This design was run with modified .lib files in place of the original ASAP7 PDK's. Gate delays, capacitances and power were changed (see the excerpt below), so these are not the results of the original ASAP7. The PDK's .lef, .gds and wire RC files are unchanged.

`src/rtl/alu_exec.sv`:
```
`default_nettype none
// ============================================================================
// Module   : alu_exec
// Purpose  : Execute-stage ALU. ADD/SUB/OR/AND complete in one cycle.
//            MUL runs as an iterative shift-add multiplier over WIDTH cycles,
//            during which new requests are refused (ready_o low).
// Ports    : clk_i      - clock, rising edge active
//            rst_i      - asynchronous reset, active low
//            ALUCtrl_i  - operation code (ADD/SUB/MUL/OR/AND, others = ADD)
//            data1_i    - operand A
//            data2_i    - operand B
//            valid_i    - request strobe, taken when ready_o is high
//            flush_i    - synchronous abort of any operation in flight
//            ready_o    - block is idle and can take a request
//            done_o     - one-cycle pulse, data_o/zero_o just updated
//            data_o     - registered result
//            zero_o     - registered result-is-zero flag
// Revision : 1.0 - initial release
// ============================================================================
module alu_exec #(
  parameter int WIDTH = 32
) (
  input  logic             clk_i,
  input  logic             rst_i,
  input  logic [2:0]       ALUCtrl_i,
  input  logic [WIDTH-1:0] data1_i,
  input  logic [WIDTH-1:0] data2_i,
  input  logic             valid_i,
  input  logic             flush_i,
  output logic             ready_o,
  output logic             done_o,
  output logic [WIDTH-1:0] data_o,
  output logic             zero_o
);

  // Shared ALU control encoding; 3'b101..3'b111 are undefined and run as ADD.
  localparam logic [2:0] c_op_add = 3'b000;
  localparam logic [2:0] c_op_sub = 3'b001;
  localparam logic [2:0] c_op_mul = 3'b010;
  localparam logic [2:0] c_op_or  = 3'b011;
  localparam logic [2:0] c_op_and = 3'b100;

  // Counter holds the number of completed multiply steps (0..WIDTH-1).
  localparam int            CW     = $clog2(WIDTH) + 1;
  localparam logic [CW-1:0] c_last = CW'(WIDTH - 1);

  typedef enum logic [0:0] {
    S_IDLE = 1'b0,
    S_MUL  = 1'b1
  } state_t;

  state_t           r_state;
  logic [CW-1:0]    r_cnt;
  logic [WIDTH-1:0] r_acc;
  logic [WIDTH-1:0] r_mcand;   // multiplicand, shifted left each step
  logic [WIDTH-1:0] r_mplier;  // multiplier, shifted right each step
  logic [WIDTH-1:0] r_data;
  logic             r_zero;
  logic             r_done;

  logic [WIDTH-1:0] w_alu_res;
  logic [WIDTH-1:0] w_step_acc;

  // Single-cycle datapath; ADD is the fall-through for every other code.
  always_comb begin
    w_alu_res = data1_i + data2_i;
    case (ALUCtrl_i)
      c_op_sub: w_alu_res = data1_i - data2_i;
      c_op_or:  w_alu_res = data1_i | data2_i;
      c_op_and: w_alu_res = data1_i & data2_i;
      default:  w_alu_res = data1_i + data2_i;
    endcase
  end

  // One shift-add step; only the low WIDTH bits of the product are kept.
  assign w_step_acc = r_acc + (r_mplier[0] ? r_mcand : '0);

  always_ff @(posedge clk_i or negedge rst_i) begin
    if (!rst_i) begin
      r_state  <= S_IDLE;
      r_cnt    <= '0;
      r_acc    <= '0;
      r_mcand  <= '0;
      r_mplier <= '0;
      r_data   <= '0;
      r_zero   <= 1'b1;
      r_done   <= 1'b0;
    end else begin
      // done is a strobe: it only survives the edge that produced a result.
      r_done <= 1'b0;
      if (flush_i) begin
        // Abort wins over any request presented at the same edge.
        r_state <= S_IDLE;
        r_cnt   <= '0;
      end else begin
        case (r_state)
          S_IDLE: begin
            if (valid_i) begin
              if (ALUCtrl_i == c_op_mul) begin
                r_mcand  <= data1_i;
                r_mplier <= data2_i;
                r_acc    <= '0;
                r_cnt    <= '0;
                r_state  <= S_MUL;
              end else begin
                r_data <= w_alu_res;
                r_zero <= (w_alu_res == '0);
                r_done <= 1'b1;
              end
            end
          end
          S_MUL: begin
            r_acc    <= w_step_acc;
            r_mcand  <= r_mcand << 1;
            r_mplier <= r_mplier >> 1;
            r_cnt    <= r_cnt + CW'(1);
            if (r_cnt == c_last) begin
              r_state <= S_IDLE;
              r_cnt   <= '0;
              r_data  <= w_step_acc;
              r_zero  <= (w_step_acc == '0);
              r_done  <= 1'b1;
            end
          end
          default: begin
            r_state <= S_IDLE;
            r_cnt   <= '0;
          end
        endcase
      end
    end
  end

  assign ready_o = (r_state == S_IDLE);
  assign done_o  = r_done;
  assign data_o  = r_data;
  assign zero_o  = r_zero;

endmodule
`default_nettype wire

```
`config.mk`:
```
export PLATFORM = asap7
export DESIGN_NAME = alu_exec
export DESIGN_NICKNAME = d
export VERILOG_FILES = /design/src/rtl/alu_exec.sv
export SDC_FILE = /design/constraint.sdc
export NUM_CORES = 1
export LEC_CHECK = 0
export BUFFER_PORTS_ARGS = -buffer_cell BUFx2_ASAP7_75t_R
export CORE_MARGIN = 1.5
export CORE_UTILIZATION = 35
export CORNER = TC
export CTS_CLUSTER_DIAMETER = 50
export DETAILED_ROUTE_END_ITERATION = 12
export GPL_TIMING_DRIVEN = 0
export PLACE_DENSITY = 0.5
export SLEW_MARGIN = 20
export SYNTH_ARGS = -nofsm -noshare
export SYNTH_HDL_FRONTEND = slang
export SYNTH_SLANG_ARGS = --single-unit
export TC_NLDM_LIB_FILES = /design/modified/asap7sc7p5t_AO_RVT_TT_nldm_211120.lib /design/modified/asap7sc7p5t_INVBUF_RVT_TT_nldm_220122.lib /design/modified/asap7sc7p5t_OA_RVT_TT_nldm_211120.lib /design/modified/asap7sc7p5t_SIMPLE_RVT_TT_nldm_211120.lib /design/modified/asap7sc7p5t_SEQ_RVT_TT_nldm_220123.lib
```
`constraint.sdc`:
```
# times in ps, capacitances in fF
create_clock -name clk_i -period 650 [get_ports clk_i]
set_input_delay 162.5 -clock clk_i [delete_from_list [all_inputs] [get_ports clk_i]]
set_output_delay 162.5 -clock clk_i [all_outputs]
set_load 0.5 [all_outputs]
```
`asap7_excerpts/config.mk`:
```
# Excerpt of asap7/config.mk
# The design's config.mk overrides what is set with ?=.
export DONT_USE_CELLS          = *x1p*_ASAP7* *xp*_ASAP7*
export DONT_USE_CELLS          += SDF* ICG*
export IO_PLACER_H             ?= M4
export IO_PLACER_V             ?= M5
export PLACE_DENSITY ?= 0.60
export MIN_ROUTING_LAYER       ?= M2
export MIN_CLK_ROUTING_LAYER   ?= M4
export MAX_ROUTING_LAYER       ?= M7
```
`asap7_excerpts/tech.lef`:
```
# Excerpt of asap7/lef/asap7_tech_1x_201209.lef
LAYER M1
  TYPE ROUTING ;
  DIRECTION VERTICAL ;
  PITCH 0.036 ;
  WIDTH 0.018 ;
END M1
LAYER M2
  TYPE ROUTING ;
  DIRECTION HORIZONTAL ;
  WIDTH 0.018 ;
  PITCH 0.045 0.036 ;
END M2
LAYER M3
  TYPE ROUTING ;
  DIRECTION VERTICAL ;
  PITCH 0.036 ;
  WIDTH 0.018 ;
END M3
LAYER M4
  TYPE ROUTING ;
  DIRECTION HORIZONTAL ;
  PITCH 0.048 ;
  WIDTH 0.024 ;
END M4
LAYER M5
  TYPE ROUTING ;
  DIRECTION VERTICAL ;
  PITCH 0.048 ;
  WIDTH 0.024 ;
END M5
LAYER M6
  TYPE ROUTING ;
  DIRECTION HORIZONTAL ;
  PITCH 0.064 ;
  WIDTH 0.032 ;
END M6
LAYER M7
  TYPE ROUTING ;
  DIRECTION VERTICAL ;
  PITCH 0.064 ;
  WIDTH 0.032 ;
  TYPE ROUTING ;
  DIRECTION VERTICAL ;
END M7
# Excerpt of asap7/lef/asap7sc7p5t_28_R_1x_220121a.lef
SITE asap7sc7p5t
  CLASS CORE ;
  SIZE 0.054 BY 0.270 ;
END asap7sc7p5t
```
`asap7_excerpts/setRC.tcl`:
```
# Excerpt of asap7/setRC.tcl
# Resistance in kohm and capacitance in fF, per um of wire. Final timing uses extracted values instead.
set_layer_rc -layer M2 -resistance 4.62311E-02 -capacitance 1.84542E-01
set_layer_rc -layer M3 -resistance 3.63251E-02 -capacitance 1.53955E-01
set_layer_rc -layer M4 -resistance 2.03083E-02 -capacitance 1.89434E-01
set_layer_rc -layer M5 -resistance 1.93005E-02 -capacitance 1.71593E-01
set_layer_rc -layer M6 -resistance 1.18619E-02 -capacitance 1.76146E-01
set_layer_rc -layer M7 -resistance 1.25311E-02 -capacitance 1.47030E-01
set_wire_rc -signal -resistance 3.23151E-02 -capacitance 1.73323E-01
set_wire_rc -clock -resistance 5.13971E-02 -capacitance 1.44549E-01
```
`asap7_excerpts/modified/cells.lib`:
```
/* modified .lib (not the original values) */
/* Excerpt of the modified library that the flow read. Cells: for some kinds of gate, the type with
   the most instances after synthesis of run 1. It also covers part of the worst setup path after
   layout of run 1. Some of that path's arcs have their delay table, with only the index points near
   the path's slews and loads. Of an arc's conditions, only those that set its delay on the path are
   kept. Further tables are examples, with their first few index points only. Units and nominal
   conditions, the same in each file, are given once. Everything else is left out. */
/* /design/modified/asap7sc7p5t_AO_RVT_TT_nldm_211120.lib (modified) */
library (asap7sc7p5t_AO_RVT_TT_nldm_211120) {
  delay_model : table_lookup;
  capacitive_load_unit (1,ff);
  leakage_power_unit : "1pW";
  time_unit : "1ps";
  voltage_unit : "1V";
  nom_voltage : 0.7;
  lu_table_template (delay_template_7x7_x1) {
    variable_1 : input_net_transition;
    variable_2 : total_output_net_capacitance;
  }
  cell (AO21x1_ASAP7_75t_R) {
    area : 0.08748;
    leakage_power () {
      value : 140.746;
    }
    pin (Y) {
      direction : output;
      function : "(A1 * A2) + (B)";
    }
    pin (A1) {
      direction : input;
      capacitance : 0.378097;
    }
    pin (A2) {
      direction : input;
      capacitance : 0.387614;
    }
    pin (B) {
      direction : input;
      capacitance : 0.388101;
    }
  }
  cell (AO31x2_ASAP7_75t_R) {
    area : 0.23328;
    pin (Y) {
      direction : output;
      function : "(A1 * A2 * A3) + (B)";
      timing () {
        related_pin : "B";
        timing_sense : positive_unate;
        timing_type : combinational;
        when : "(A1 * A2 * !A3)";
        cell_rise (delay_template_7x7_x1) {
          index_1 ("10, 20, 40");
          index_2 ("1.44, 2.88, 5.76");
          values ( \
            "17.2772, 20.0504, 24.6953", \
            "19.57, 22.3704, 27.0679", \
            "23.9935, 26.8363, 31.5596" \
          );
        }
      }
    }
    pin (A1) {
      direction : input;
      capacitance : 0.753141;
    }
    pin (A2) {
      direction : input;
      capacitance : 0.701039;
    }
    pin (A3) {
      direction : input;
      capacitance : 0.694042;
    }
    pin (B) {
      direction : input;
      capacitance : 0.620007;
    }
  }
}
/* /design/modified/asap7sc7p5t_INVBUF_RVT_TT_nldm_220122.lib (modified) */
library (asap7sc7p5t_INVBUF_RVT_TT_nldm_211120) {
  lu_table_template (delay_template_7x7_x1) {
    variable_1 : input_net_transition;
    variable_2 : total_output_net_capacitance;
  }
  cell (BUFx2_ASAP7_75t_R) {
    area : 0.0729;
    leakage_power () {
      value : 162.347;
    }
    pin (Y) {
      direction : output;
      function : "A";
      timing () {
        related_pin : "A";
        timing_sense : positive_unate;
        timing_type : combinational;
        cell_fall (delay_template_7x7_x1) {
          index_1 ("5, 10");
          index_2 ("1.44, 2.88");
          values ( \
            "16.068, 18.7204", \
            "17.5342, 20.2055" \
          );
        }
      }
    }
    pin (A) {
      direction : input;
      capacitance : 0.496879;
    }
  }
  cell (INVx1_ASAP7_75t_R) {
    area : 0.04374;
    leakage_power () {
      value : 43.485;
    }
    pin (Y) {
      direction : output;
      function : "!A";
      timing () {
        related_pin : "A";
        timing_sense : negative_unate;
        timing_type : combinational;
        cell_fall (delay_template_7x7_x1) {
          index_1 ("20, 40");
          index_2 ("1.44, 2.88, 5.76");
          values ( \
            "9.76324, 13.4332, 20.2188", \
            "13.0105, 17.9457, 25.5858" \
          );
        }
      }
    }
    pin (A) {
      direction : input;
      capacitance : 0.582732;
    }
  }
}
/* /design/modified/asap7sc7p5t_OA_RVT_TT_nldm_211120.lib (modified) */
library (asap7sc7p5t_OA_RVT_TT_nldm_211120) {
  lu_table_template (delay_template_7x7_x1) {
    variable_1 : input_net_transition;
    variable_2 : total_output_net_capacitance;
  }
  power_lut_template (power_template_7x7_x1) {
    variable_1 : input_transition_time;
    variable_2 : total_output_net_capacitance;
  }
  cell (OA211x2_ASAP7_75t_R) {
    area : 0.11664;
    leakage_power () {
      value : 220.24;
    }
    pin (Y) {
      direction : output;
      function : "(A1 * B * C) + (A2 * B * C)";
      internal_power () {
        related_pin : "C";
        when : "(!A1 * A2 * B)";
        rise_power (power_template_7x7_x1) {
          index_1 ("5, 10");
          index_2 ("1.44, 2.88");
          values ( \
            "0.211643, 0.218595", \
            "0.209426, 0.216535" \
          );
        }
      }
    }
    pin (A1) {
      direction : input;
      capacitance : 0.356307;
    }
    pin (A2) {
      direction : input;
      capacitance : 0.377343;
    }
    pin (B) {
      direction : input;
      capacitance : 0.287483;
    }
    pin (C) {
      direction : input;
      capacitance : 0.295251;
    }
  }
  cell (OA21x2_ASAP7_75t_R) {
    area : 0.10206;
    pin (Y) {
      direction : output;
      function : "(A1 * B) + (A2 * B)";
      timing () {
        related_pin : "A2";
        timing_sense : positive_unate;
        timing_type : combinational;
        cell_fall (delay_template_7x7_x1) {
          index_1 ("10, 20");
          index_2 ("1.44, 2.88, 5.76");
          values ( \
            "20.0902, 22.8618, 27.4426", \
            "22.6107, 25.3813, 29.9737" \
          );
        }
      }
    }
    pin (A1) {
      direction : input;
      capacitance : 0.404919;
    }
    pin (A2) {
      direction : input;
      capacitance : 0.42697;
    }
    pin (B) {
      direction : input;
      capacitance : 0.418037;
    }
  }
}
/* /design/modified/asap7sc7p5t_SIMPLE_RVT_TT_nldm_211120.lib (modified) */
library (asap7sc7p5t_SIMPLE_RVT_TT_nldm_211120) {
  lu_table_template (delay_template_7x7_x1) {
    variable_1 : input_net_transition;
    variable_2 : total_output_net_capacitance;
  }
  power_lut_template (power_template_7x7_x1) {
    variable_1 : input_transition_time;
    variable_2 : total_output_net_capacitance;
  }
  cell (AND2x2_ASAP7_75t_R) {
    area : 0.08748;
    leakage_power () {
      value : 110.842;
    }
    pin (Y) {
      direction : output;
      function : "(A * B)";
    }
    pin (A) {
      direction : input;
      capacitance : 0.381828;
    }
    pin (B) {
      direction : input;
      capacitance : 0.415794;
    }
  }
  cell (AND5x1_ASAP7_75t_R) {
    area : 0.11664;
    pin (Y) {
      direction : output;
      function : "(A * B * C * D * E)";
      timing () {
        related_pin : "A";
        timing_sense : positive_unate;
        timing_type : combinational;
        cell_rise (delay_template_7x7_x1) {
          index_1 ("5, 10, 20");
          index_2 ("5.76, 11.52, 23.04");
          values ( \
            "47.9057, 68.3787, 108.111", \
            "48.8713, 69.3321, 109.099", \
            "50.879, 71.3688, 111.107" \
          );
        }
      }
    }
    pin (A) {
      direction : input;
      capacitance : 0.407209;
    }
    pin (B) {
      direction : input;
      capacitance : 0.369453;
    }
    pin (C) {
      direction : input;
      capacitance : 0.36872;
    }
    pin (D) {
      direction : input;
      capacitance : 0.369857;
    }
    pin (E) {
      direction : input;
      capacitance : 0.398969;
    }
  }
  cell (FAx1_ASAP7_75t_R) {
    area : 0.20412;
    pin (CON) {
      direction : output;
      function : "(!A * !B) + (!A * !CI) + (!B * !CI)";
      timing () {
        related_pin : "B";
        timing_sense : negative_unate;
        timing_type : combinational;
        when : "(!A * CI)";
        cell_rise (delay_template_7x7_x1) {
          index_1 ("10, 20, 40");
          index_2 ("1.44, 2.88");
          values ( \
            "20.8983, 29.4638", \
            "23.2936, 31.8642", \
            "28.0417, 36.6134" \
          );
        }
      }
    }
    pin (SN) {
      direction : output;
      function : "(A * B * !CI) + (A * !B * CI) + (!A * B * CI) + (!A * !B * !CI)";
    }
    pin (A) {
      direction : input;
      capacitance : 1.90004;
    }
    pin (B) {
      direction : input;
      capacitance : 2.07658;
    }
    pin (CI) {
      direction : input;
      capacitance : 1.55424;
    }
  }
  cell (MAJx2_ASAP7_75t_R) {
    area : 0.13122;
    leakage_power () {
      value : 149.447;
    }
    pin (Y) {
      direction : output;
      function : "(A * B) + (A * C) + (B * C)";
    }
    pin (A) {
      direction : input;
      capacitance : 0.621523;
    }
    pin (B) {
      direction : input;
      capacitance : 1.17282;
    }
    pin (C) {
      direction : input;
      capacitance : 0.99737;
    }
  }
  cell (NAND2x1_ASAP7_75t_R) {
    area : 0.08748;
    leakage_power () {
      value : 74.8131;
    }
    pin (Y) {
      direction : output;
      function : "(!A) + (!B)";
      timing () {
        related_pin : "A";
        timing_sense : negative_unate;
        timing_type : combinational;
        cell_rise (delay_template_7x7_x1) {
          index_1 ("5, 10, 20");
          index_2 ("0.72, 1.44, 2.88");
          values ( \
            "5.70741, 7.33772, 10.5175", \
            "6.65088, 8.3347, 11.5039", \
            "8.66289, 10.315, 13.5235" \
          );
        }
      }
    }
    pin (A) {
      direction : input;
      capacitance : 0.910968;
    }
    pin (B) {
      direction : input;
      capacitance : 0.911105;
    }
  }
  cell (NOR2x1_ASAP7_75t_R) {
    area : 0.08748;
    leakage_power () {
      value : 68.9328;
    }
    pin (Y) {
      direction : output;
      function : "(!A * !B)";
      timing () {
        related_pin : "A";
        timing_sense : negative_unate;
        timing_type : combinational;
        cell_rise (delay_template_7x7_x1) {
          index_1 ("5, 10");
          index_2 ("0.72, 1.44, 2.88");
          values ( \
            "6.64724, 8.65669, 12.6153", \
            "7.72415, 9.74946, 13.7287" \
          );
        }
      }
    }
    pin (A) {
      direction : input;
      capacitance : 0.690938;
    }
    pin (B) {
      direction : input;
      capacitance : 0.701854;
    }
  }
  cell (OR2x2_ASAP7_75t_R) {
    area : 0.08748;
    leakage_power () {
      value : 163.703;
    }
    pin (Y) {
      direction : output;
      function : "(A) + (B)";
      timing () {
        related_pin : "A";
        timing_sense : positive_unate;
        timing_type : combinational;
        cell_fall (delay_template_7x7_x1) {
          index_1 ("40, 80");
          index_2 ("1.44, 2.88");
          values ( \
            "22.9802, 25.4674", \
            "27.8839, 30.5181" \
          );
        }
      }
    }
    pin (A) {
      direction : input;
      capacitance : 0.374971;
    }
    pin (B) {
      direction : input;
      capacitance : 0.385365;
    }
  }
  cell (TIEHIx1_ASAP7_75t_R) {
    area : 0.04374;
    leakage_power () {
      value : 0.876833;
    }
    pin (H) {
      direction : output;
      function : "1";
    }
  }
  cell (XNOR2x2_ASAP7_75t_R) {
    area : 0.16038;
    leakage_power () {
      value : 222.345;
    }
    pin (Y) {
      direction : output;
      function : "(A * B) + (!A * !B)";
      timing () {
        related_pin : "A";
        timing_sense : negative_unate;
        timing_type : combinational;
        when : "!B";
        cell_rise (delay_template_7x7_x1) {
          index_1 ("5, 10, 20");
          index_2 ("1.44, 2.88");
          values ( \
            "22.5683, 25.1563", \
            "23.6153, 26.1965", \
            "25.5916, 28.1701" \
          );
        }
      }
      internal_power () {
        related_pin : "B";
        when : "!A";
        rise_power (power_template_7x7_x1) {
          index_1 ("5, 10");
          index_2 ("1.44, 2.88");
          values ( \
            "0.528866, 0.537331", \
            "0.524591, 0.532705" \
          );
        }
      }
    }
    pin (A) {
      direction : input;
      capacitance : 1.02129;
    }
    pin (B) {
      direction : input;
      capacitance : 0.987365;
    }
  }
}
/* /design/modified/asap7sc7p5t_SEQ_RVT_TT_nldm_220123.lib (modified) */
library (asap7sc7p5t_SEQ_RVT_TT_nldm_220123) {
  lu_table_template (delay_template_7x7) {
    variable_1 : input_net_transition;
    variable_2 : total_output_net_capacitance;
  }
  power_lut_template (passive_power_template_7x1) {
    variable_1 : input_transition_time;
  }
  cell (DFFASRHQNx1_ASAP7_75t_R) {
    area : 0.37908;
    leakage_power () {
      value : 415.519;
    }
    pin (QN) {
      direction : output;
      function : "IQN";
      timing () {
        related_pin : "CLK";
        timing_sense : non_unate;
        timing_type : rising_edge;
        cell_fall (delay_template_7x7) {
          index_1 ("10, 20");
          index_2 ("0.72, 1.44");
          values ( \
            "37.2792, 41.302", \
            "39.5958, 43.6197" \
          );
        }
      }
    }
    pin (CLK) {
      direction : input;
      capacitance : 0.472157;
      internal_power () {
        when : "(!D * !RESETN * !SETN * !QN)";
        rise_power (passive_power_template_7x1) {
          index_1 ("5, 10, 20");
          values ( \
            "0.301726, 0.298442, 0.292928" \
          );
        }
      }
    }
    pin (D) {
      direction : input;
      capacitance : 0.572913;
    }
    pin (RESETN) {
      direction : input;
      capacitance : 0.754586;
    }
    pin (SETN) {
      direction : input;
      capacitance : 1.10104;
    }
    ff (IQN,IQNN) {
      clear : "!SETN";
      clocked_on : "CLK";
      next_state : "!D";
      preset : "!RESETN";
    }
  }
}
```
Results with the modified .lib:
* After elaboration in Yosys (flattened, before gate mapping)
Cells that the tools add are included.
** Cells by class
- Add/subtract/negate cells :: 4
- Equal/unequal tests :: 11
- Multiplexer cells :: 34
- Bitwise logic cells :: 4
- Reduce and logical (&&, ||, !) cells :: 5
** Operators by type and width (count)
- 32-bit 2-to-1 mux :: 10
- 32-bit case mux with 2 select lines :: 4
- 32-bit case mux with 3 select lines :: 1
- 32-bit adder :: 2
- 32-bit logical NOT :: 2
- 32-bit bitwise AND :: 1
- 32-bit OR :: 1
- 32-bit subtractor :: 1
- 6-bit 2-to-1 mux :: 4
- 6-bit case mux with 2 select lines :: 1
- 1-bit 2-to-1 mux :: 11
- 6-bit by 1-bit adder with 6-bit output (second input constant) :: 1
- 3-bit by 2-bit == test with 1-bit output (second input constant) :: 2
- 6-bit by 5-bit == test with 1-bit output (second input constant) :: 1
- 1-bit case mux with 2 select lines :: 3
- 2-bit by 1-bit inequality test with 1-bit output (second input constant) :: 2
- 2-bit inequality test (second input constant) :: 2
- 4-bit AND reduction :: 1
- 3-bit by 1-bit == test with 1-bit output (second input constant) :: 1
- 3-bit == test (second input constant) :: 1
- 3-bit by 2-bit inequality test with 1-bit output (second input constant) :: 1
- 3-bit inequality test (second input constant) :: 1
- 3-bit AND reduction :: 1
- 1-bit inverter :: 2
- 2-bit AND reduction :: 1
** Storage, ports and cells
- Bits in registers :: 137
- Bits of input ports :: 71
- Output and inout bits :: 35

* Logic depth before layout (Yosys ltp)
Gate-level depths: netlist of run 1.
- Depth after elaboration :: 6
- Depth in mapped cells :: 25

* Worst setup path after synthesis of run 1
No wires, ideal clock.
- Kind :: register to register
- Start :: reg r_mplier[0]
- End :: reg r_zero (netlist: zero_o)
- Library setup time :: 12.8 ps
- Data arrival time :: 611.5 ps
- Data required time :: 637.2 ps
- Path slack :: 25.7 ps
- Stages on the path, launching flop included :: 25
- Cells stage by stage :: DFFASRHQNx1 -> BUFx3 -> BUFx2 -> BUFx2 -> BUFx2 -> BUFx2 -> BUFx2 -> OR2x2 -> BUFx2 -> FAx1 -> INVx1 -> OA21x2 -> OR3x1 -> AND3x1 -> XNOR2x2 -> AND5x1 -> AND4x1 -> AND4x1 -> AND4x1 -> AND5x1 -> AND5x1 -> AND5x1 -> AND5x1 -> AO32x1 -> AO31x2
** On the way
- Longest elaborated chain between the ends :: 5
** RTL lines
- start, declared :: line 56 : logic [WIDTH-1:0] r_mplier;
- start signal, assigned :: line 101 : r_mplier <= data2_i;
- start signal, assigned :: line 115 : r_mplier <= r_mplier >> 1;
- 32-bit 2-to-1 mux :: line 76 : assign w_step_acc = r_acc + (r_mplier[0] ? r_mcand : '0);
- 32-bit adder :: line 76
- 32-bit logical NOT :: line 121 : r_zero <= (w_step_acc == '0);
- 1-bit 2-to-1 mux :: line 117 : if (r_cnt == c_last) begin
- 1-bit case mux with 2 select lines :: line 96 : case (r_state)
- end signal, assigned :: line 107 : r_zero <= (w_alu_res == '0);
- end signal, assigned :: line 121
- end, declared :: line 58 : logic r_zero;
No other way between the ends. The select of a mux whose other input is x is not followed.
A chain may end at the register's enable or synchronous reset.

* Worst setup path after layout of run 1
Ends and elaborated chain as after synthesis.

* The excerpt's cells in the synthesized netlist of run 1
** Instances and area
- DFFASRHQNx1 :: count 137, area 51.934 um^2
- BUFx2 :: count 134, area 9.769 um^2
- INVx1 :: count 132, area 5.774 um^2
- XNOR2x2 :: count 108, area 17.321 um^2
- AO21x1 :: count 106, area 9.273 um^2
- NAND2x1 :: count 100, area 8.748 um^2
- OR2x2 :: count 99, area 8.661 um^2
- OA211x2 :: count 96, area 11.197 um^2
- AND2x2 :: count 88, area 7.698 um^2
- NOR2x1 :: count 61, area 5.336 um^2
- MAJx2 :: count 58, area 7.611 um^2
- OA21x2 :: count 57, area 5.817 um^2
- AND5x1 :: count 11, area 1.283 um^2
- AO31x2 :: count 6, area 1.400 um^2
- FAx1 :: count 2, area 0.408 um^2
- TIEHIx1 :: count 1, area 0.044 um^2
- other types (28) :: count 447, area 56.527 um^2
- all cells :: count 1643, area 208.800 um^2

* Cell delays on the worst setup path of the routed design of run 1
Loads are pin plus wire capacitance. Wire resistance can move a delay away from a plain table lookup.
** Start of the path
- Kind :: register to register
- Launch clock arrival :: 73.1 ps
** Arcs
- DFFASRHQNx1 :: pins CLK->QN, edges rise->fall, input wire delay 0.0 ps, input slew 11.3 ps, fanout 1, load 0.59 fF, cell delay 36.9 ps, output arrival 110.0 ps
- BUFx3 :: pins A->Y, edges fall->fall, input wire delay 0.0 ps, input slew 13.5 ps, fanout 8, load 6.05 fF, cell delay 22.4 ps, output arrival 132.4 ps
- BUFx3 :: pins A->Y, edges fall->fall, input wire delay 0.5 ps, input slew 16.3 ps, fanout 19, load 16.15 fF, cell delay 31.2 ps, output arrival 164.0 ps
- BUFx3 :: pins A->Y, edges fall->fall, input wire delay 5.9 ps, input slew 42.4 ps, fanout 28, load 20.29 fF, cell delay 42.5 ps, output arrival 212.4 ps
- OR2x2 :: pins A->Y, edges fall->fall, input wire delay 6.7 ps, input slew 51.3 ps, fanout 1, load 0.67 fF, cell delay 23.0 ps, output arrival 242.1 ps
- BUFx2 :: pins A->Y, edges fall->fall, input wire delay 0.1 ps, input slew 6.8 ps, fanout 1, load 2.20 fF, cell delay 17.9 ps, output arrival 260.1 ps
- FAx1 :: pins B->CON, edges fall->rise, input wire delay 0.2 ps, input slew 10.8 ps, fanout 2, load 1.72 fF, cell delay 22.7 ps, output arrival 283.0 ps
- INVx1 :: pins A->Y, edges rise->fall, input wire delay 0.1 ps, input slew 38.0 ps, fanout 3, load 1.49 fF, cell delay 12.8 ps, output arrival 295.8 ps
- OA21x2 :: pins A2->Y, edges fall->fall, input wire delay 0.1 ps, input slew 14.2 ps, fanout 1, load 0.57 fF, cell delay 19.5 ps, output arrival 315.4 ps
- OR3x1 :: pins C->Y, edges fall->fall, input wire delay 0.0 ps, input slew 7.2 ps, fanout 2, load 0.80 fF, cell delay 20.8 ps, output arrival 336.2 ps
- AND3x1 :: pins B->Y, edges fall->fall, input wire delay 0.0 ps, input slew 9.2 ps, fanout 1, load 1.06 fF, cell delay 15.1 ps, output arrival 351.3 ps
- XNOR2x2 :: pins A->Y, edges fall->rise, input wire delay 0.0 ps, input slew 9.2 ps, fanout 3, load 2.63 fF, cell delay 25.5 ps, output arrival 376.8 ps
- AND5x1 :: pins A->Y, edges rise->rise, input wire delay 0.3 ps, input slew 13.9 ps, fanout 1, load 1.18 fF, cell delay 33.3 ps, output arrival 410.5 ps
- AND4x1 :: pins D->Y, edges rise->rise, input wire delay 0.2 ps, input slew 17.5 ps, fanout 1, load 0.54 fF, cell delay 26.6 ps, output arrival 437.4 ps
- AND4x1 :: pins D->Y, edges rise->rise, input wire delay 0.0 ps, input slew 11.1 ps, fanout 1, load 1.03 fF, cell delay 28.2 ps, output arrival 465.6 ps
- AND4x1 :: pins D->Y, edges rise->rise, input wire delay 0.2 ps, input slew 15.0 ps, fanout 1, load 0.93 fF, cell delay 28.3 ps, output arrival 494.0 ps
- AND5x1 :: pins E->Y, edges rise->rise, input wire delay 0.1 ps, input slew 14.2 ps, fanout 1, load 0.87 fF, cell delay 36.8 ps, output arrival 530.9 ps
- AND5x1 :: pins E->Y, edges rise->rise, input wire delay 0.1 ps, input slew 15.3 ps, fanout 1, load 0.47 fF, cell delay 35.5 ps, output arrival 566.5 ps
- AND5x1 :: pins E->Y, edges rise->rise, input wire delay 0.0 ps, input slew 12.6 ps, fanout 1, load 1.19 fF, cell delay 37.7 ps, output arrival 604.3 ps
- AND5x1 :: pins E->Y, edges rise->rise, input wire delay 0.2 ps, input slew 17.6 ps, fanout 1, load 0.40 fF, cell delay 35.6 ps, output arrival 640.0 ps
- AO32x1 :: pins A2->Y, edges rise->rise, input wire delay 0.0 ps, input slew 12.1 ps, fanout 1, load 1.31 fF, cell delay 19.1 ps, output arrival 659.1 ps
- AO31x2 :: pins B->Y, edges rise->rise, input wire delay 0.2 ps, input slew 13.6 ps, fanout 1, load 0.66 fF, cell delay 16.6 ps, output arrival 675.9 ps
** At the end point
- Data arrival time :: 676.0 ps
- Data required time :: 702.1 ps
- Path slack :: 26.2 ps

Results with the modified .lib:
==> results of run 1 <==
==> layer usage <==
layer | share of wire, % | routed length (um)
M6 | 0 | 0
M7 | 0 | 0
M5 | 2.9 | 172
M4 | 6.6 | 396
M2 | 42 | 2517
M3 | 48 | 2899
==> report_power, final <==
part | switching, W | internal, W
Combinational | 0.000408 | 0.000623
Clock | 0.000126 | 0.000377
Sequential | 0.0000710 | 0.000372
==> registers in the layout (all words and copies together), names as in the netlist <==
register,cells
r_mplier,32
r_mcand,32
done_o,1
data_o,32
r_cnt,6
r_state,1
zero_o,1
r_acc,32
==> worst max-delay path, stage by stage, from the launching register on <==
cell and delay (ps):
DFFASRHQNx1 37, BUFx3 22, BUFx3 31, BUFx3 43
OR2x2 23, BUFx2 18, FAx1 23, INVx1 13
OA21x2 19, OR3x1 21, AND3x1 15, XNOR2x2 25
AND5x1 33, AND4x1 27, AND4x1 28, AND4x1 28
AND5x1 37, AND5x1 36, AND5x1 38, AND5x1 36
AO32x1 19, AO31x2 17
==> how the worst min path moves through the flow <==
stage / cells after the start / endpoint / from
2_1_floorplan: 1 / r_mcand[31] / r_mcand[31]
5_1_grt: 1 / r_mplier[13] / r_mplier[13]
6_report: 1 / r_mplier[9] / r_mplier[9]
4_1_cts: 1 / r_mplier[24] / r_mplier[24]
3_3_place_gp: 1 / r_mplier[30] / r_mplier[30]
3_5_place_dp: 1 / r_mplier[24] / r_mplier[24]
==> cell type report <==
type,count,area [um^2]
Fill cell,2990,359.4
Multi-Input combinational cell,1230,140.3
Sequential cell,137,51.93
Buffer,140,10.54
Timing Repair Buffer,88,7.188
Tie cell,137,5.992
Clock buffer,23,5.919
Inverter,132,5.774
Tap cell,180,5.249
Clock inverter,9,0.8165
==> per-stage QoR <==
stage | power, W | cell area (um^2) | setup TNS (ps) | setup slack [ps]
floorplan | 0.001311 | 214.7 | 0 | 25.71
global placement | 0.001473 | 226.3 | -44.69 | -44.69
detailed placement | 0.001476 | 227.2 | -44.38 | -44.38
CTS | 0.001981 | 233.8 | 0 | 3.590
global route | 0.002040 | 233.7 | 0 | 7.389
finish | 0.001978 | 233.7 | 0 | 26.15
==> logic make-up after synthesis <==
| kind of cell | share of synthesized area [%] |
|---|---|
| buf+inv | 7.904 |
| other cells | 0.02095 |
| simple gates | 22.11 |
| xor+xnor | 11.04 |
| compound gates | 30.21 |
| flops | 24.87 |
| fa+ha+maj | 3.841 |
==> placed cells by master, fill, tap and decap left out, drive strengths merged, types with 17 or more instances in the layout <==
cell type | synthesis | routed
OA21 | 57 | 57
OR2 | 99 | 99
TIEHI | 1 | 137
MAJ | 58 | 58
AOI21 | 100 | 100
NOR2 | 61 | 61
XOR2 | 28 | 28
OAI21 | 30 | 30
OR3 | 46 | 46
AO221 | 17 | 17
BUF | 143 | 251
AO21 | 107 | 107
INV | 132 | 141
NAND2 | 100 | 100
OAI22 | 35 | 35
OR4 | 22 | 22
OA211 | 96 | 96
OA31 | 17 | 17
AND3 | 35 | 35
XNOR2 | 115 | 115
AND2 | 88 | 88
AND4 | 25 | 25
DFFASRHQN | 137 | 137
==> results.json, run 1 <==
{
  "status": "finished, final reports clean",
  "hp-class": "reg2reg",
  "grt_pass1_vias": 14600,
  "drt_first_iter_violations": 329,
  "powerDensity_nw_per_um2": 8464,
  "finalSetupViolations": 0,
  "synth_cell_types": 44,
  "rrSetupSlack_ps": 26,
  "cp-start-kind": "flop",
  "grt_max_degree": 51,
  "final_util_pct": 39.41,
  "end_kind": "flop",
  "ir_drop_v": 0.002874,
  "numPortBuffers": 86,
  "r2r_end": "zero_o",
  "viasPerCell": 7.968,
  "cts_hold_buf": 0,
  "critPathLaunch": "r_mplier[0]",
  "synth_seq_cells": 137,
  "synth_common_cells": "DFFASRHQNx1, BUFx2, INVx1, XNOR2x2, AO21x1",
  "ys_seq_area_share_pct": 24.87,
  "die_h_um": 27.42,
  "clk_path_buf_depth": 2,
  "netlist_instances": 1643,
  "synth_warnings": 1,
  "reg2reg_depth": 21,
  "gr-total-overflow": 0,
  "drive_above_1_share_pct": 44.09,
  "use_m4_pct": 2.327,
  "reg2reg_from": "r_mplier[0]",
  "use_m2_pct": 22.41,
  "cts_tree": "built",
  "fin_cells": 2076,
  "grt_pass1_wl_mm": 8.734,
  "grt_use_m3_pct": 18.78,
  "critPathMaxFanout": 28,
  "grt.total_usage_pct": 9.420,
  "period_needed_ps": 623.8,
  "num-nets-final": 1956,
  "wire_per_inst_um": 2.883,
  "ant_nets": 0,
  "syn2layout_area_growth_pct": 11.94,
  "totalWireLength_mm": 5.986,
  "drc": 0,
  "htree_levels": 4,
  "worstPathArrival_ps": 676,
  "tritoncts.num_buffers": 17,
  "finalMaxSlewViolations": 0,
  "dieArea_um2": 752.1,
  "yosysMostFrequentCell": "DFFASRHQNx1",
  "cts.reportedPaths.clkPinSlew_ps": 12,
  "synth_top_area_cell": "DFFASRHQNx1",
  "min_period_over_period_pct": 95.98,
  "die_w_um": 27.42,
  "ios": 106,
  "clock-skew-final_ps": 12.80,
  "worstSetupPathType": "reg2reg",
  "max_freq_mhz": 1603,
  "synthArstFlopShare_pct": 100.0,
  "worstMarginPinSlew_ps": 143.4,
  "clock_latency_ps": 75,
  "cp-endpoint": "zero_o",
  "synth_ff_type": "DFFASRHQNx1",
  "gp_congestion": 0.5706,
  "dr.pass1.iters": 4,
  "cts.sinks": 137,
  "hold_viol_final": 0,
  "placed_cells": 2047,
  "cts_resized": 2,
  "post-cts-setup-buffers": 0,
  "initial_core_util_pct": 35.20,
  "vias": 16540,
  "maxCapViolCount": 0,
  "grt-busiest-layer": "M2",
  "num_rows": 90,
  "synth_top_cell_area_share_pct": 24.87,
  "cts_root_buffer": "BUFx8",
  "core_area_um2": 593.1,
  "ys_top_cells_by_area": "DFFASRHQNx1, XNOR2x2, AOI21x1",
  "whs_ps": 35.52,
  "critPathRequiredTime_ps": 702,
  "slew_headroom_pct": 55.20,
  "p_leak_nw": 203.0,
  "rsz0062_at_grt": "false",
  "syn_area_um2": 208.8,
  "synth_area_per_cell_um2": 0.1271,
  "hpwl_mm": 4.877,
  "diodes": 0
}
No activity file was read; power rests on OpenSTA's default activity.
==> run 2, diff against run 1 <==
Settings changed: CORE_UTILIZATION 35 to 45, GPL_ROUTABILITY_DRIVEN set to 0, PLACE_DENSITY 0.5 to 0.61.
Results with the modified .lib:
==> run 2 against run 1 <==
Net effect:
- clock skew down 7.0 ps
- maximum frequency up 1.8%
- setup slack better by 11 ps
- die area down 20%
- clock power down 2%
- worst hold slack worse by 0.093 ps
- non-clock buffer count up 1
- sequential share of layout area about the same
- cell count down 1.1%
- critical path type unchanged
- critical endpoint unchanged
- largest power group unchanged
==> results.json, run 2 (synthesized netlist as in run 1, its figures left out) <==
{
  "cts.sinks": 137,
  "layout_commonest_cell": "BUFx2",
  "grt_pass1_wl_mm": 8.366,
  "die_h_um": 24.54,
  "num-fill-cells": 2530,
  "grt.total_usage_pct": 10.88,
  "max_freq_mhz": 1631,
  "drc": 0,
  "grt_pass1_vias": 14620,
  "drt_first_iter_violations": 433,
  "ios": 106,
  "core_area_um2": 458.4,
  "hpwl_mm": 4.567,
  "ff_latch_area_um2": 51.93,
  "cp-start-kind": "flop",
  "cts.reportedPaths.clkPinSlew_ps": 10,
  "numPortBuffers": 86,
  "worstPathArrival_ps": 665,
  "wl_m2_mm": 2.197,
  "critPathRequiredTime_ps": 702,
  "initial_core_util_pct": 45.55,
  "m3_length_mm": 2.742,
  "wire_per_inst_um": 2.717,
  "p_leak_nw": 203.7,
  "finalMaxSlewViolations": 0,
  "drive_above_1_share_pct": 44.09,
  "clock-skew-final_ps": 5.815,
  "worstMarginPinSlew_ps": 96.57,
  "diodes": 0,
  "status": "finished, final reports clean",
  "postPlaceCellArea_um2": 227.0,
  "slew_headroom_pct": 69.82,
  "end_kind": "flop",
  "grt_max_degree": 50,
  "hp-class": "reg2reg",
  "gr-total-overflow": 0,
  "tritoncts.num_buffers": 17,
  "finalWorstSetupSlack_ps": 37.03,
  "die_w_um": 24.54,
  "rsz0062_at_grt": "false",
  "dieArea_um2": 602.2,
  "worstSetupPathType": "reg2reg",
  "place_ws_ps": -40.29,
  "powerDensity_nw_per_um2": 8443,
  "num-nets-final": 1957,
  "syn2layout_area_growth_pct": 11.77,
  "multi_input_area_um2": 140.3,
  "totalWireLength_mm": 5.580,
  "hold_viol_final": 0,
  "finalSetupViolations": 0,
  "clk_path_buf_depth": 2,
  "reg2reg_from": "r_mplier[0]",
  "power_w": 0.001970,
  "design_area_um2": 233.4,
  "cts_tree": "built",
  "cts_hold_buf": 0,
  "setup_tns_ps": 0,
  "maxCapViolCount": 0,
  "ant_nets": 0,
  "viasPerCell": 8.191,
  "critPathMaxFanout": 28,
  "min_period_over_period_pct": 94.30,
  "vias": 16820,
  "dr.pass1.iters": 4,
  "ir_drop_v": 0.003951,
  "m4_length_um": 509,
  "period_needed_ps": 613.0,
  "critPathLaunch": "r_mplier[0]",
  "post-cts-setup-buffers": 0,
  "clock_latency_ps": 67,
  "layout_common_cells": "BUFx2, DFFASRHQNx1, TIEHIx1",
  "num_rows": 79,
  "htree_levels": 4,
  "hold_start": "r_mplier[30]",
  "cts_root_buffer": "BUFx8"
}
==> run 2: cell count changes in the layout (fill, tap and decap cells not counted) <==
cell | before | now
BUFx4f | 4 | 6
INVx5 | 1 | 0
INVx3 | 3 | 2
BUFx5 | 1 | 0
INVx4 | 3 | 4
BUFx2 | 216 | 218
BUFx24 | 2 | 3
BUFx3 | 8 | 7
INVx6 | 2 | 0
==> run 2: stage by stage <==
step	util, %	instances	hold slack (ps)
after floorplan	-	1779	34.50
after detailed placement	49.51	2026	35.74
after global placement	49.22	2023	35.77
final	50.91	2054	35.43
after CTS	50.93	2055	35.56
after global routing	50.91	2054	37.22
==> run 2: area by class of cell <==
class | instances | share of cell area (%)
clock buffers | 25 | 2.599
tie cells | 137 | 2.568
plain buffers | 140 | 4.529
clock inverters | 6 | 0.2124
well taps | 158 | 1.974
multi-input cells | 1230 | 60.12
flip-flops and latches | 137 | 22.25
inverters | 132 | 2.474
repair buffers | 89 | 3.267
==> run 2: critical path, stage by stage (launching register included) <==
cell         delay, ps
DFFASRHQNx1         37
BUFx3               22
BUFx4f              28
BUFx3               40
OR2x2               23
BUFx2               18
FAx1                24
INVx1               13
OA21x2              19
OR3x1               21
AND3x1              15
XNOR2x2             26
AND5x1              32
AND4x1              26
AND4x1              29
AND4x1              28
AND5x1              37
AND5x1              36
AND5x1              38
AND5x1              36
AO32x1              20
AO31x2              17
==> run 2: layer usage <==
metal | global-route usage [%] | vias to the layer above | part of all wire, %
M1 | - | 6099 | -
M5 | 2.117 | 0 | 2.3
M7 | 0 | - | 0
M3 | 22.05 | 1075 | 49
M6 | 0 | 0 | 0
M2 | 26.50 | 9548 | 39
M4 | 2.201 | 102 | 9.1
==> run 2: timing repair <==
item | in CTS | in global routing
resized for setup | 3 | 0
pin swaps | 0 | 0
setup endpoints to repair | 1 | 1
==> run 2: path summary, 6_finish.rpt <==
| check | to | slack [ps] | cells after the start |
|---|---|---|---|
| worst min-delay path | r_mplier[30] | 35 | 1 |
| min in group asynchronous | r_acc[28] | 114 | 2 |
| worst max register to register | zero_o | 37 | 21 |
| worst max-delay path | zero_o | 37 | 21 |
| max in group asynchronous | zero_o | 439 | 4 |
| worst min register to register | r_mplier[30] | 35 | 1 |
==> run 2: where the power goes <==
group / internal (W) / total [W] / leakage, nW / switching [W]
Sequential: 0.000373 / 0.000445 / 35.2 / 0.0000721
Clock: 0.000377 / 0.000492 / 11.5 / 0.000115
Combinational: 0.000625 / 0.00103 / 157 / 0.000409
